$ cat config.mk
export PLATFORM = ihp-sg13g2
export DESIGN_NAME = code_patch_wb_pipe
export DESIGN_NICKNAME = d
export VERILOG_FILES = /design/src/rtl/code_patch_wb_pipe.sv
export SDC_FILE = /design/constraint.sdc
export NUM_CORES = 1
export LEC_CHECK = 0
export BUFFER_PORTS_ARGS = -buffer_cell sg13g2_buf_2
export CAP_MARGIN = 20
export CELL_PAD_IN_SITES_DETAIL_PLACEMENT = 0
export CELL_PAD_IN_SITES_GLOBAL_PLACEMENT = 1
export CORE_MARGIN = 20
export CORE_UTILIZATION = 40
export CTS_BUF_LIST = sg13g2_buf_8
export CTS_CLUSTER_SIZE = 4
export DETAILED_ROUTE_END_ITERATION = 10
export PLACE_DENSITY_LB_ADDON = 0.1
export RECOVER_POWER = 100
export SYNTH_ARGS = -nofsm -noshare
export SYNTH_HDL_FRONTEND = slang
export SYNTH_SLANG_ARGS = --single-unit
$ cat constraint.sdc
create_clock -name clk_i -period 5 [get_ports clk_i]
set_input_delay 0.75 -clock clk_i [delete_from_list [all_inputs] [get_ports clk_i]]
set_output_delay 0.75 -clock clk_i [all_outputs]
set_load 0.03 [all_outputs]
$ cat src/rtl/code_patch_wb_pipe.sv
`default_nettype none
// ============================================================================
// Module      : code_patch_wb_pipe
// Description : Pipelined Wishbone pass-through that substitutes read data for
//               up to NUM_REGS programmable addresses ("code patches").
//               Reads that hit an enabled entry are answered locally and never
//               reach the bus side. All other requests are forwarded
//               combinationally. An in-order tracking FIFO keeps local and bus
//               responses in request order.
// Macro       : CODE_PATCH_HIT_CNT_EN - when defined, adds 16-bit saturating
//               per-entry hit counters. When undefined, hit_cnt_o is tied to
//               zero and no counter flops exist.
// Ports       : clk_i, rst_i           - clock, async active-high reset
//               wb_si_*                - CPU-side pipelined Wishbone slave
//               wb_mi_*                - bus-side pipelined Wishbone master
//               cfg_patch_en_i         - global patch enable
//               ctl_pat_addr/data/en_i - patch table
//               hit_cnt_o              - per-entry hit counters
// Revision    : 1.0 - initial release
// ============================================================================
module code_patch_wb_pipe #(
  parameter int  ADDR_WIDTH = 32,
  parameter int  DATA_WIDTH = 32,
  parameter int  NUM_REGS   = 4,
  parameter int  MAX_OUTST  = 4,
  localparam int SEL_WIDTH  = DATA_WIDTH / 8
) (
  input  logic                  clk_i,
  input  logic                  rst_i,
  // CPU side
  input  logic                  wb_si_cyc_i,
  input  logic                  wb_si_stb_i,
  input  logic                  wb_si_we_i,
  input  logic [ADDR_WIDTH-1:0] wb_si_adr_i,
  input  logic [DATA_WIDTH-1:0] wb_si_dat_i,
  input  logic [SEL_WIDTH-1:0]  wb_si_sel_i,
  output logic [DATA_WIDTH-1:0] wb_si_dat_o,
  output logic                  wb_si_ack_o,
  output logic                  wb_si_err_o,
  output logic                  wb_si_stall_o,
  // Bus side
  output logic                  wb_mi_cyc_o,
  output logic                  wb_mi_stb_o,
  output logic                  wb_mi_we_o,
  output logic [ADDR_WIDTH-1:0] wb_mi_adr_o,
  output logic [DATA_WIDTH-1:0] wb_mi_dat_o,
  output logic [SEL_WIDTH-1:0]  wb_mi_sel_o,
  input  logic [DATA_WIDTH-1:0] wb_mi_dat_i,
  input  logic                  wb_mi_ack_i,
  input  logic                  wb_mi_err_i,
  input  logic                  wb_mi_stall_i,
  // Patch control
  input  logic                  cfg_patch_en_i,
  input  logic [ADDR_WIDTH-1:0] ctl_pat_addr_i [NUM_REGS],
  input  logic [DATA_WIDTH-1:0] ctl_pat_data_i [NUM_REGS],
  input  logic [NUM_REGS-1:0]   ctl_pat_en_i,
  output logic [15:0]           hit_cnt_o [NUM_REGS]
);

  localparam int               PTR_W  = $clog2(MAX_OUTST);
  localparam int               CNT_W  = PTR_W + 1;
  localparam logic [CNT_W-1:0] C_FULL = CNT_W'(MAX_OUTST);

  // --------------------------------------------------------------------------
  // Patch table lookup
  // --------------------------------------------------------------------------
  logic [NUM_REGS-1:0]   pat_match;
  logic                  hit;
  logic [DATA_WIDTH-1:0] hit_data;

  // Scanning from the top down lets the lowest matching entry win.
  always_comb begin
    pat_match = '0;
    hit_data  = '0;
    for (int k = NUM_REGS - 1; k >= 0; k--) begin
      pat_match[k] = wb_si_cyc_i & wb_si_stb_i & ~wb_si_we_i & cfg_patch_en_i &
                     ctl_pat_en_i[k] & (wb_si_adr_i == ctl_pat_addr_i[k]);
      if (pat_match[k]) begin
        hit_data = ctl_pat_data_i[k];
      end
    end
  end

  assign hit = |pat_match;

  // --------------------------------------------------------------------------
  // Response-ordering FIFO. Each entry records whether it is answered locally
  // and, if so, the data to return. The entry index is not kept because the
  // counters are updated at accept time.
  // --------------------------------------------------------------------------
  logic [PTR_W-1:0]      rd_ptr_q, rd_ptr_d;
  logic [PTR_W-1:0]      wr_ptr_q, wr_ptr_d;
  logic [CNT_W-1:0]      count_q, count_d;
  logic [MAX_OUTST-1:0]  patched_q, patched_d;
  logic [DATA_WIDTH-1:0] data_q [MAX_OUTST];
  logic [DATA_WIDTH-1:0] data_d [MAX_OUTST];
  logic                  pat_ack_q, pat_ack_d;

  logic fifo_empty;
  logic fifo_full;
  logic head_fwd;
  logic accept;
  logic fwd_resp;
  logic pat_pop;
  logic pop;

  assign fifo_empty    = (count_q == '0);
  assign fifo_full     = (count_q == C_FULL);
  assign head_fwd      = ~fifo_empty & ~patched_q[rd_ptr_q];

  assign wb_si_stall_o = fifo_full | (~hit & wb_mi_stall_i);
  assign accept        = wb_si_cyc_i & wb_si_stb_i & ~wb_si_stall_o;

  // Bus responses are consumed only when the head is a forwarded request;
  // anything else (empty FIFO, patched head) is stray and dropped.
  assign fwd_resp      = wb_si_cyc_i & head_fwd & (wb_mi_ack_i | wb_mi_err_i);
  // pat_ack_q is only ever set while a patched entry is at the head.
  assign pat_pop       = wb_si_cyc_i & pat_ack_q;
  assign pop           = fwd_resp | pat_pop;

  always_comb begin
    rd_ptr_d  = rd_ptr_q;
    wr_ptr_d  = wr_ptr_q;
    count_d   = count_q;
    patched_d = patched_q;
    data_d    = data_q;
    pat_ack_d = 1'b0;

    if (!wb_si_cyc_i) begin
      // End of bus cycle: abandon all outstanding requests.
      rd_ptr_d = '0;
      wr_ptr_d = '0;
      count_d  = '0;
    end else begin
      if (accept) begin
        patched_d[wr_ptr_q] = hit;
        data_d[wr_ptr_q]    = hit_data;
        wr_ptr_d            = wr_ptr_q + 1'b1;
      end
      if (pop) begin
        rd_ptr_d = rd_ptr_q + 1'b1;
      end
      count_d = count_q + CNT_W'(accept) - CNT_W'(pop);
      // Look at the entry that will sit at the head next cycle (including one
      // being pushed right now into an otherwise drained FIFO). If it is a
      // patched entry, its ack is issued in that next cycle.
      if (count_d != '0) begin
        pat_ack_d = patched_d[rd_ptr_d];
      end
    end
  end

  always_ff @(posedge clk_i or posedge rst_i) begin
    if (rst_i) begin
      rd_ptr_q  <= '0;
      wr_ptr_q  <= '0;
      count_q   <= '0;
      patched_q <= '0;
      pat_ack_q <= 1'b0;
      for (int i = 0; i < MAX_OUTST; i++) begin
        data_q[i] <= '0;
      end
    end else begin
      rd_ptr_q  <= rd_ptr_d;
      wr_ptr_q  <= wr_ptr_d;
      count_q   <= count_d;
      patched_q <= patched_d;
      pat_ack_q <= pat_ack_d;
      data_q    <= data_d;
    end
  end

  // --------------------------------------------------------------------------
  // CPU-side response
  // --------------------------------------------------------------------------
  assign wb_si_ack_o = pat_pop | (wb_si_cyc_i & head_fwd & wb_mi_ack_i);
  assign wb_si_err_o = wb_si_cyc_i & head_fwd & wb_mi_err_i;

  always_comb begin
    wb_si_dat_o = '0;
    if (pat_pop) begin
      wb_si_dat_o = data_q[rd_ptr_q];
    end else if (wb_si_cyc_i && head_fwd && wb_mi_ack_i) begin
      wb_si_dat_o = wb_mi_dat_i;
    end
  end

  // --------------------------------------------------------------------------
  // Bus-side request: everything except a patch hit passes straight through.
  // --------------------------------------------------------------------------
  assign wb_mi_cyc_o = wb_si_cyc_i;
  assign wb_mi_stb_o = wb_si_stb_i & ~hit & ~fifo_full;
  assign wb_mi_we_o  = wb_si_we_i;
  assign wb_mi_adr_o = wb_si_adr_i;
  assign wb_mi_dat_o = wb_si_dat_i;
  assign wb_mi_sel_o = wb_si_sel_i;

  // --------------------------------------------------------------------------
  // Hit counters
  // --------------------------------------------------------------------------
`ifdef CODE_PATCH_HIT_CNT_EN
  logic [15:0] hit_cnt_q [NUM_REGS];
  logic [15:0] hit_cnt_d [NUM_REGS];

  always_comb begin : p_hit_cnt_next
    logic seen_lower;
    seen_lower = 1'b0;
    for (int k = 0; k < NUM_REGS; k++) begin
      hit_cnt_d[k] = hit_cnt_q[k];
      // Only the winning (lowest) entry counts; the counter saturates.
      if (accept && pat_match[k] && !seen_lower && (hit_cnt_q[k] != 16'hFFFF)) begin
        hit_cnt_d[k] = hit_cnt_q[k] + 16'd1;
      end
      seen_lower = seen_lower | pat_match[k];
    end
  end

  always_ff @(posedge clk_i or posedge rst_i) begin
    if (rst_i) begin
      for (int k = 0; k < NUM_REGS; k++) begin
        hit_cnt_q[k] <= '0;
      end
    end else begin
      hit_cnt_q <= hit_cnt_d;
    end
  end

  assign hit_cnt_o = hit_cnt_q;
`else
  always_comb begin
    for (int k = 0; k < NUM_REGS; k++) begin
      hit_cnt_o[k] = '0;
    end
  end
`endif

endmodule
`default_nettype wire

==> results.json, run 1 <==
{
  "status": "finished, violations left",
  "violations": "max-fanout violations",
  "ios": 539,
  "crit_top_cell": "buf_1",
  "viasPerCell": 5.89,
  "critPathKind": "flop to output port",
  "arrival_ns": 2.59,
  "leakage_uw": 1.54,
  "final_layout_size_suffix_gt1_share_pct": 23.7,
  "antenna_left": 0,
  "final_nets": 2011,
  "ctsLongestPathBuffers": 3,
  "initial_utilization_pct": 40.7,
  "switching_power_uw": 729,
  "chipWidth_um": 255,
  "startpoint_type": "flop",
  "placed_cells": 1591,
  "period_needed_ns": 3.34,
  "numCtsBuffers": 49,
  "synth.cell_area_um2": 18500,
  "core-area_um2": 45500,
  "cts_tree": "done",
  "post_cts_resized": 0,
  "p_clk_share_pct": 33.0,
  "cpPeakStageDelay_ns": 0.44,
  "placementRows": 56,
  "grt_usage_pct": 11.6,
  "vias": 9723,
  "max_cap_viol_count": 0,
  "relSlewSlack_pct": 73.4,
  "hpwl_um": 50100,
  "io_buffers": 402,
  "holdBufCountCts": 0,
  "yosysTopAreaCell": "dfrbpq_1",
  "synth_ff_type": "dfrbpq_1",
  "power_density_nw_per_um2": 149,
  "cp_max_fo": 8,
  "wl_um": 58300,
  "n_antenna_cell": 0,
  "grt_pass1_vias": 10682,
  "clk_pin_slew_ns": 0.03,
  "syn_avg_cell_area_um2": 14.9,
  "crit_path_end_kind": "output port",
  "synthCells": 1245,
  "internal_power_uw": 2590,
  "critPathBufInv": 6,
  "swShare_pct": 21.9,
  "drc": 0,
  "num_tap_cells": 0,
  "overflow": 0,
  "finClkSkew_ns": 0.00472,
  "synth_area_leaders": "dfrbpq_1, nand2_1, o21ai_1",
  "fp.dieH_um": 255,
  "clk_root_buffer_cell": "buf_8",
  "pwr-share-comb_pct": 19.8,
  "path_cells": "buf_1 > buf_1 > buf_1 > buf_1 > buf_1 > mux4_1 > nand2_1 > o21ai_1 > buf_1",
  "fin_tns_setup_ns": 0,
  "dr.first_iter.drc_count": 461,
  "peakVddDrop_v": 0.00198,
  "drv_fanout": 1,
  "synth.distinct_cells": 37,
  "cpLargestDelayFamily": "buffers and inverters",
  "max_freq_ghz": 0.300,
  "postCtsSetupRepairBufs": 0,
  "gp_congestion": 0.721,
  "synth_top_cell_area_share_pct": 37.0,
  "synth.ff_latch_count": 140,
  "syn_to_final_growth_pct": 20.7,
  "rsz0062_at_grt": "false",
  "routedWlPerCell_um": 35.3,
  "crit_required_ns": 4.25,
  "hold_viol": 0,
  "final_cells": 1652,
  "ctsHtreeMaxLevel": 5,
  "dieArea_um2": 65200,
  "seqPwrFrac_pct": 47.2,
  "grt_max_degree": 17,
  "finalCritPeriodShare_pct": 66.7,
  "drv_slew": 0,
  "antenna_found_initial": 0,
  "seq_area_frac_synth_pct": 37.0,
  "cts_sinks": 140,
  "first_pass_iters": 9,
  "grt_pass1_wl_um": 83200,
  "hold_path.class": "flop to flop",
  "setup_viol": 0,
  "slowest_stage": "buf_1",
  "tightest_slew_ns": 0.668,
  "yosysWarnings": 1,
  "clk_latency_ns": 0.30
}
metrics by stage:
step | cell area (um^2) | setup slack [ns] | total power (uW) | util, % | hold slack [ns]
after floorplan | 19000 | 1.65 | 2090 | - | 0.262
after global placement | 21300 | 1.77 | 2250 | 46.8 | 0.272
after detailed placement | 21300 | 1.72 | 2250 | 46.8 | 0.275
after CTS | 22500 | 1.67 | 3340 | 49.5 | 0.282
after global routing | 22400 | 1.49 | 3430 | 49.1 | 0.292
final | 22400 | 1.66 | 3320 | 49.1 | 0.281
flip-flops by register name (all words and copies together) (netlist names):
register / cells
data_q: 128
patched_q: 4
count_q: 3
rd_ptr_q: 2
wr_ptr_q: 2
pat_ack_q: 1
layout by cell type (no fill, tap or decap), types with 3 or more instances in the layout:
cell      instances
mux2_1           31
buf_1           187
o21ai_1         167
dfrbpq_1        140
nand2_2           4
buf_2           329
mux2_2            5
tielo            64
nor2_1           15
xnor2_1          52
nor3_1            7
nand3_1          45
nand4_1          20
and4_1            5
inv_1            53
a221oi_1          4
nand2_1         235
buf_8            49
nor4_1           21
and2_1            7
nand2b_1         22
xor2_1           70
and3_1            4
nor4_2            3
mux4_1           33
a21oi_1          68
a21o_1            3
cell usage after synthesis, types with 2 or more instances:
master and instances:
inv_1 41, xor2_1 70, nand2_1 230, mux2_2 6
nor2_1 15, a21oi_1 68, and2_1 7, and4_1 5
nand2_2 9, xnor2_1 52, mux2_1 30, o21ai_1 167
nor4_1 19, buf_4 18, or3_1 2, buf_2 27
nand3_1 45, mux4_1 33, buf_1 172, and3_1 4
dfrbpq_1 140, nand4_1 20, a22oi_1 2, nand2b_1 22
nor3_1 7, a21o_1 3, buf_8 14, a221oi_1 4
nor4_2 5
routing by layer:
| metal | wire length, um | global-route usage [%] | vias to the layer above | share of wire, % |
|---|---|---|---|---|
| Metal1 | - | - | 4954 | - |
| Metal2 | 28900 | 26.3 | 4638 | 50 |
| Metal3 | 28600 | 20.5 | 129 | 49 |
| Metal4 | 751 | 0.0200 | 2 | 1.3 |
| Metal5 | 5 | 0 | - | 0.0086 |
final cells by class:
class	instances	area, um^2
Clock buffer	49	1160
Clock inverter	12	65.3
Fill cell	2839	23200
Inverter	41	223
Multi-Input combinational cell	830	9260
Sequential cell	140	6860
Tie cell	64	464
Timing Repair Buffer	516	4340
path summary, 6_finish.rpt:
check / startpoint / endpoint / slack [ns] / depth (start not counted)
setup / recovery: rd_ptr_q[1]$_DFF_PP0_ / wb_si_dat_o[23] / 1.66 / 9
hold / removal: data_q[101]$_DFFE_PP0P_ / data_q[101]$_DFFE_PP0P_ / 0.28 / 2
setup reg to reg: rd_ptr_q[0]$_DFF_PP0_ / pat_ack_q$_DFF_PP0_ / 2.92 / 9
hold reg to reg: data_q[101]$_DFFE_PP0P_ / data_q[101]$_DFFE_PP0P_ / 0.28 / 2
max in group asynchronous: rst_i / data_q[3]$_DFFE_PP0P_ / 3.04 / 7
min in group asynchronous: rst_i / data_q[15]$_DFFE_PP0P_ / 0.84 / 2
logic make-up (layout without fill, tap and decap cells):
logic type,after synthesis,count (layout),share of synthesized area (%)
and+or+nand+nor,395,395,18.1
AOI/OAI and AO/OA,244,244,12.1
xor gates and xnor gates,122,122,9.56
buffers and inverters,274,618,12.8
muxes,69,69,10.4
DFF,140,140,37.0
other,1,64,0.0392
power groups by stage:
| stage | Clock [uW] | Sequential [uW] | Combinational (uW) |
|---|---|---|---|
| floorplan | 0 | 1570 | 524 |
| global placement | 0 | 1580 | 668 |
| detailed placement | 0 | 1580 | 669 |
| CTS | 1100 | 1570 | 671 |
| global route | 1160 | 1570 | 703 |
| finish | 1100 | 1570 | 659 |
worst min-delay path, stage by stage (launching register included):
cell and delay, ns:
dfrbpq_1 0.17, nand2_1 0.04, o21ai_1 0.04
Note: power is estimated with default switching activity, not from simulation.
==> run 2: changes to the inputs <==
--- a/config.mk
+++ b/config.mk
@@ -10,7 +10,7 @@
 export CELL_PAD_IN_SITES_DETAIL_PLACEMENT = 0
 export CELL_PAD_IN_SITES_GLOBAL_PLACEMENT = 1
 export CORE_MARGIN = 20
-export CORE_UTILIZATION = 40
+export CORE_UTILIZATION = 34
 export CTS_BUF_LIST = sg13g2_buf_8
 export CTS_CLUSTER_SIZE = 4
 export DETAILED_ROUTE_END_ITERATION = 10
==> constraint.sdc (replaced) <==
create_clock -name clk_i -period 2.7 [get_ports clk_i]
set_input_delay 0.405 -clock clk_i [delete_from_list [all_inputs] [get_ports clk_i]]
set_output_delay 0.405 -clock clk_i [all_outputs]
set_load 0.03 [all_outputs]
==> results.json, run 2 (synthesized netlist as in run 1, its figures left out) <==
{
  "final_cells": 1684,
  "dieArea_um2": 74800,
  "leakage_uw": 2.03,
  "min_path_cells": 2,
  "ctsLongestPathBuffers": 3,
  "slowest_stage": "or3_1",
  "grt_pass1_vias": 10568,
  "relSlewSlack_pct": 84.9,
  "postCtsSetupRepairBufs": 0,
  "critPathKind": "flop to output port",
  "hp-start": "data_q[70]$_DFFE_PP0P_",
  "reg2reg_to": "pat_ack_q$_DFF_PP0_",
  "drc": 0,
  "gp_congestion": 0.687,
  "startpoint_type": "flop",
  "route.metal4.wl_um": 537,
  "drv_fanout": 1,
  "critPathBufInv": 3,
  "antenna_left": 0,
  "period_needed_ns": 2.39,
  "ios": 539,
  "reg2reg_depth": 8,
  "fp.dieH_um": 273,
  "overflow": 0,
  "grt_pass1_wl_um": 84900,
  "hold_path_end": "data_q[70]$_DFFE_PP0P_",
  "largest_reg_flops": 128,
  "mostFrequentLayoutCell": "buf_2",
  "dr.max_layer_used": "Metal5",
  "antenna_found_initial": 0,
  "top_regs": "data_q x128, patched_q x4, count_q x3",
  "core-area_um2": 53800,
  "n_antenna_cell": 0,
  "path_cells": "mux4_1 > or3_1 > buf_1 > buf_1 > o21ai_1 > buf_1",
  "ctsHtreeMaxLevel": 5,
  "clk_root_buffer_cell": "buf_8",
  "crit_required_ns": 2.30,
  "numCtsBuffers": 49,
  "crit_top_cell": "buf_1",
  "final_area_um2": 22700,
  "cts_tree": "done",
  "hpwl_um": 51700,
  "max_freq_ghz": 0.418,
  "placementRows": 61,
  "num_tap_cells": 0,
  "wl_um": 60500,
  "vias": 9807,
  "setup_viol": 0,
  "finalCritPeriodShare_pct": 88.5,
  "fillCellCount": 3509,
  "holdBufCountCts": 0,
  "status": "finished, violations left",
  "hold_viol": 0,
  "peakVddDrop_v": 0.00669,
  "cp_max_fo": 8,
  "finClkSkew_ns": 0.00765,
  "io_buffers": 402,
  "chipWidth_um": 273,
  "syn_to_final_growth_pct": 22.4,
  "viasPerCell": 5.82,
  "first_pass_iters": 4,
  "drv_slew": 0,
  "placed_cells": 1623,
  "final_cell_mix": "buf_2, nand2_1, buf_1",
  "route.metal3.wl_um": 28600,
  "cpLargestDelayFamily": "buffers and inverters",
  "rsz0062_at_grt": "false",
  "initial_utilization_pct": 34.5,
  "final_layout_size_suffix_gt1_share_pct": 24.6,
  "tightest_slew_ns": 0.378,
  "cpPeakStageDelay_ns": 0.35,
  "clk_latency_ns": 0.30,
  "reg2reg_slack_ns": 0.63,
  "grt_usage_pct": 10.4,
  "regMostFlops": "data_q",
  "hold_path.class": "flop to flop",
  "fin_tns_setup_ns": 0,
  "violations": "max-fanout violations",
  "cts_sinks": 140,
  "post_cts_resized": 0,
  "drt-metal2-wl_um": 31300,
  "power_density_nw_per_um2": 272,
  "crit_path_end_kind": "output port",
  "r2r_start": "rd_ptr_q[0]$_DFF_PP0_",
  "dr.first_iter.drc_count": 453,
  "arrival_ns": 1.98,
  "placed_cell_area_um2": 21600,
  "clk_pin_slew_ns": 0.03,
  "routedWlPerCell_um": 35.9,
  "max_cap_viol_count": 0,
  "final_nets": 2043,
  "grt_max_degree": 17
}
## run 2: cell types whose count changed in the layout (fill, tap and decap cells not counted)
cell and delta:
buf_4 +3, nand2_1 -4, nand2_2 +4, buf_1 +14
buf_8 +1, buf_2 +14
## run 2: per-layer routing
layer,vias up,global-route usage [%]
Metal5,-,0
Metal4,6,0.0116
Metal3,107,18.0
Metal2,4669,24.0
Metal1,5025,-
## run 2: per-stage QoR
step | setup WS [ns] | total power [uW] | utilization, % | hold slack [ns]
after floorplan | 0.678 | 3870 | - | 0.262
after CTS | 0.350 | 6220 | 42.5 | 0.283
after global placement | 0.187 | 4190 | 40.2 | 0.271
after global routing | 0.147 | 6370 | 42.2 | 0.295
final | 0.310 | 6180 | 42.2 | 0.278
after detailed placement | 0.167 | 4190 | 40.2 | 0.275
## run 2: how the worst max path moves through the flow
stage / from / end / cells past startpoint
6_report: rd_ptr_q[0]$_DFF_PP0_ / wb_si_dat_o[12] / 6
3_5_place_dp: wb_si_adr_i[8] / data_q[36]$_DFFE_PP0P_ / 12
5_1_grt: wb_si_adr_i[8] / wb_si_stall_o / 10
3_3_place_gp: wb_si_adr_i[8] / data_q[16]$_DFFE_PP0P_ / 12
4_1_cts: rd_ptr_q[1]$_DFF_PP0_ / wb_si_dat_o[18] / 7
2_1_floorplan: wb_si_adr_i[24] / data_q[31]$_DFFE_PP0P_ / 12
## run 2: worst register-to-register path, delay by kind of cell (launching register included)
family	cells	stage delay, ns
compound gates	3	0.41
xor+xnor	1	0.18
flops	1	0.23
mux	1	0.29
simple gates	3	0.81
## run 2: final cells by class
class                      instances  area (um^2)  share of cell area, %
clock buffer                      49         1160                   5.10
clock inverter                    12         65.3                  0.288
inverter                          41          223                  0.984
multi-input combinational        830         9270                   40.9
sequential                       140         6860                   30.2
tie                               64          464                   2.05
timing repair buffer             548         4640                   20.5
## run 2: power breakdown
part / switching, uW / internal [uW] / total, uW
Combinational: 640 / 609 / 1250
Clock: 694 / 1340 / 2040
Sequential: 35.0 / 2860 / 2890
Total: 1370 / 4810 / 6180
==> run 3: changes to the inputs <==
--- a/config.mk
+++ b/config.mk
@@ -16,6 +16,7 @@
 export DETAILED_ROUTE_END_ITERATION = 10
 export PLACE_DENSITY_LB_ADDON = 0.1
 export RECOVER_POWER = 100
+export REMOVE_ABC_BUFFERS = 1
 export SYNTH_ARGS = -nofsm -noshare
 export SYNTH_HDL_FRONTEND = slang
 export SYNTH_SLANG_ARGS = --single-unit
==> results.json, run 3 (synthesized netlist as in run 1, its figures left out) <==
{
  "status": "finished, violations left",
  "violations": "max-fanout violations",
  "leakage_uw": 2.04,
  "startpoint_type": "input port",
  "cp_max_fo": 7,
  "dr.first_iter.drc_count": 459,
  "final_cell_mix": "buf_2, nand2_1, buf_1",
  "mostFrequentLayoutCell": "buf_2",
  "antenna_found_initial": 0,
  "drt-metal2-wl_um": 30100,
  "initial_utilization_pct": 34.5,
  "slowest_stage": "nor4_1",
  "route.metal4.wl_um": 771,
  "vias": 9878,
  "n_antenna_cell": 0,
  "gp_congestion": 0.709,
  "chipWidth_um": 273,
  "drv_slew": 0,
  "reg2reg_slack_ns": 0.76,
  "final_nets": 2036,
  "critPathKind": "input port to output port",
  "path_cells": "buf_1 > xor2_1 > nor4_1 > and4_1 > and4_2 > nor4_1 > buf_1 > nand2_1 > nand2_1 > buf_2",
  "dieArea_um2": 74800,
  "cts_sinks": 140,
  "grt_pass1_vias": 10662,
  "overflow": 0,
  "arrival_ns": 1.97,
  "drv_fanout": 1,
  "hold_path.class": "flop to flop",
  "syn_to_final_growth_pct": 22.1,
  "period_needed_ns": 2.37,
  "crit_required_ns": 2.30,
  "routedWlPerCell_um": 37.0,
  "wl_um": 62000,
  "route.metal3.wl_um": 30400,
  "reg2reg_to": "count_q[2]$_DFF_PP0_",
  "min_path_cells": 2,
  "r2r_start": "rd_ptr_q[1]$_DFF_PP0_",
  "placed_cells": 1616,
  "finalCritPeriodShare_pct": 87.8,
  "postCtsSetupRepairBufs": 0,
  "finClkSkew_ns": 0.00941,
  "crit_path_end_kind": "output port",
  "drc": 0,
  "startpoint": "wb_si_adr_i[22]",
  "hp-start": "data_q[76]$_DFFE_PP0P_",
  "io_buffers": 402,
  "dp_slack_ns": 0.152,
  "num_tap_cells": 0,
  "clk_pin_slew_ns": 0.02,
  "regMostFlops": "data_q",
  "max_cap_viol_count": 0,
  "core-area_um2": 53800,
  "grt_pass1_wl_um": 85800,
  "relSlewSlack_pct": 83.4,
  "antenna_left": 0,
  "finalPower_uw": 6180,
  "peakVddDrop_v": 0.00593,
  "max_freq_ghz": 0.422,
  "reg2reg_depth": 9,
  "fillCellCount": 3521,
  "fp.dieH_um": 273,
  "final_layout_size_suffix_gt1_share_pct": 24.7,
  "hold_ws_ns": 0.279,
  "ctsHtreeMaxLevel": 5,
  "ios": 539,
  "worst_slack_ns": 0.328,
  "cpPeakStageDelay_ns": 0.25,
  "numCtsBuffers": 49,
  "holdBufCountCts": 0,
  "power_density_nw_per_um2": 273,
  "tightest_slew_ns": 0.415,
  "setup_viol": 0,
  "clk_latency_ns": 0.31,
  "hpwl_um": 53100,
  "largest_reg_flops": 128,
  "placementRows": 61,
  "top_regs": "data_q x128, patched_q x4, count_q x3",
  "hold_viol": 0,
  "ctsLongestPathBuffers": 3,
  "hold_path_end": "data_q[76]$_DFFE_PP0P_",
  "viasPerCell": 5.89,
  "grt_usage_pct": 10.6,
  "first_pass_iters": 4,
  "grt_max_degree": 17,
  "clk_root_buffer_cell": "buf_8",
  "post_cts_resized": 0,
  "final_cells": 1677,
  "cts_tree": "done",
  "rsz0062_at_grt": "false"
}
## run 3: worst max path at each step
| stage | to | cells past startpoint | slack [ns] |
|---|---|---|---|
| after CTS | wb_si_stall_o | 10 | 0.34 |
| after floorplan | data_q[10]$_DFFE_PP0P_ | 8 | -0.87 |
| final | wb_si_stall_o | 10 | 0.33 |
| after global placement | data_q[41]$_DFFE_PP0P_ | 13 | 0.15 |
| after detailed placement | data_q[41]$_DFFE_PP0P_ | 12 | 0.15 |
| after global routing | wb_si_stall_o | 10 | 0.13 |
## run 3: final cells by class
type	count	area [um^2]	share of cell area, %
clock inverter	12	65.3	0.289
tie	64	464	2.05
sequential	140	6860	30.3
inverter	41	223	0.986
clock buffer	49	1160	5.11
multi-input combinational	830	9270	41.0
timing repair buffer	541	4590	20.3
## run 3: routing by layer
metal,vias to the layer above,global-route usage [%],part of all wire [%]
Metal5,-,0.531,1.3
Metal4,16,0.0636,1.2
Metal3,117,18.9,49
Metal2,4730,23.2,48
Metal1,5015,-,-
## run 3: power by group
group          switching, uW  total (uW)  internal, uW
Sequential              40.5        2900          2860
Combinational            634        1240           610
Clock                    695        2040          1340
## run 3: per-stage QoR
step | setup TNS (ns) | instance area [um^2] | util, %
floorplan | -83.62 | 16800 | -
global placement | 0 | 21600 | 40.1
detailed placement | 0 | 21600 | 40.1
CTS | 0 | 22800 | 42.4
global route | 0 | 22600 | 42.1
finish | 0 | 22600 | 42.1
## run 3: worst max-delay path: cells and delay by family
kind	cells	cell delay [ns]
XOR/XNOR	1	0.14
buffers and inverters	3	0.46
AND/OR/NAND/NOR	6	0.95
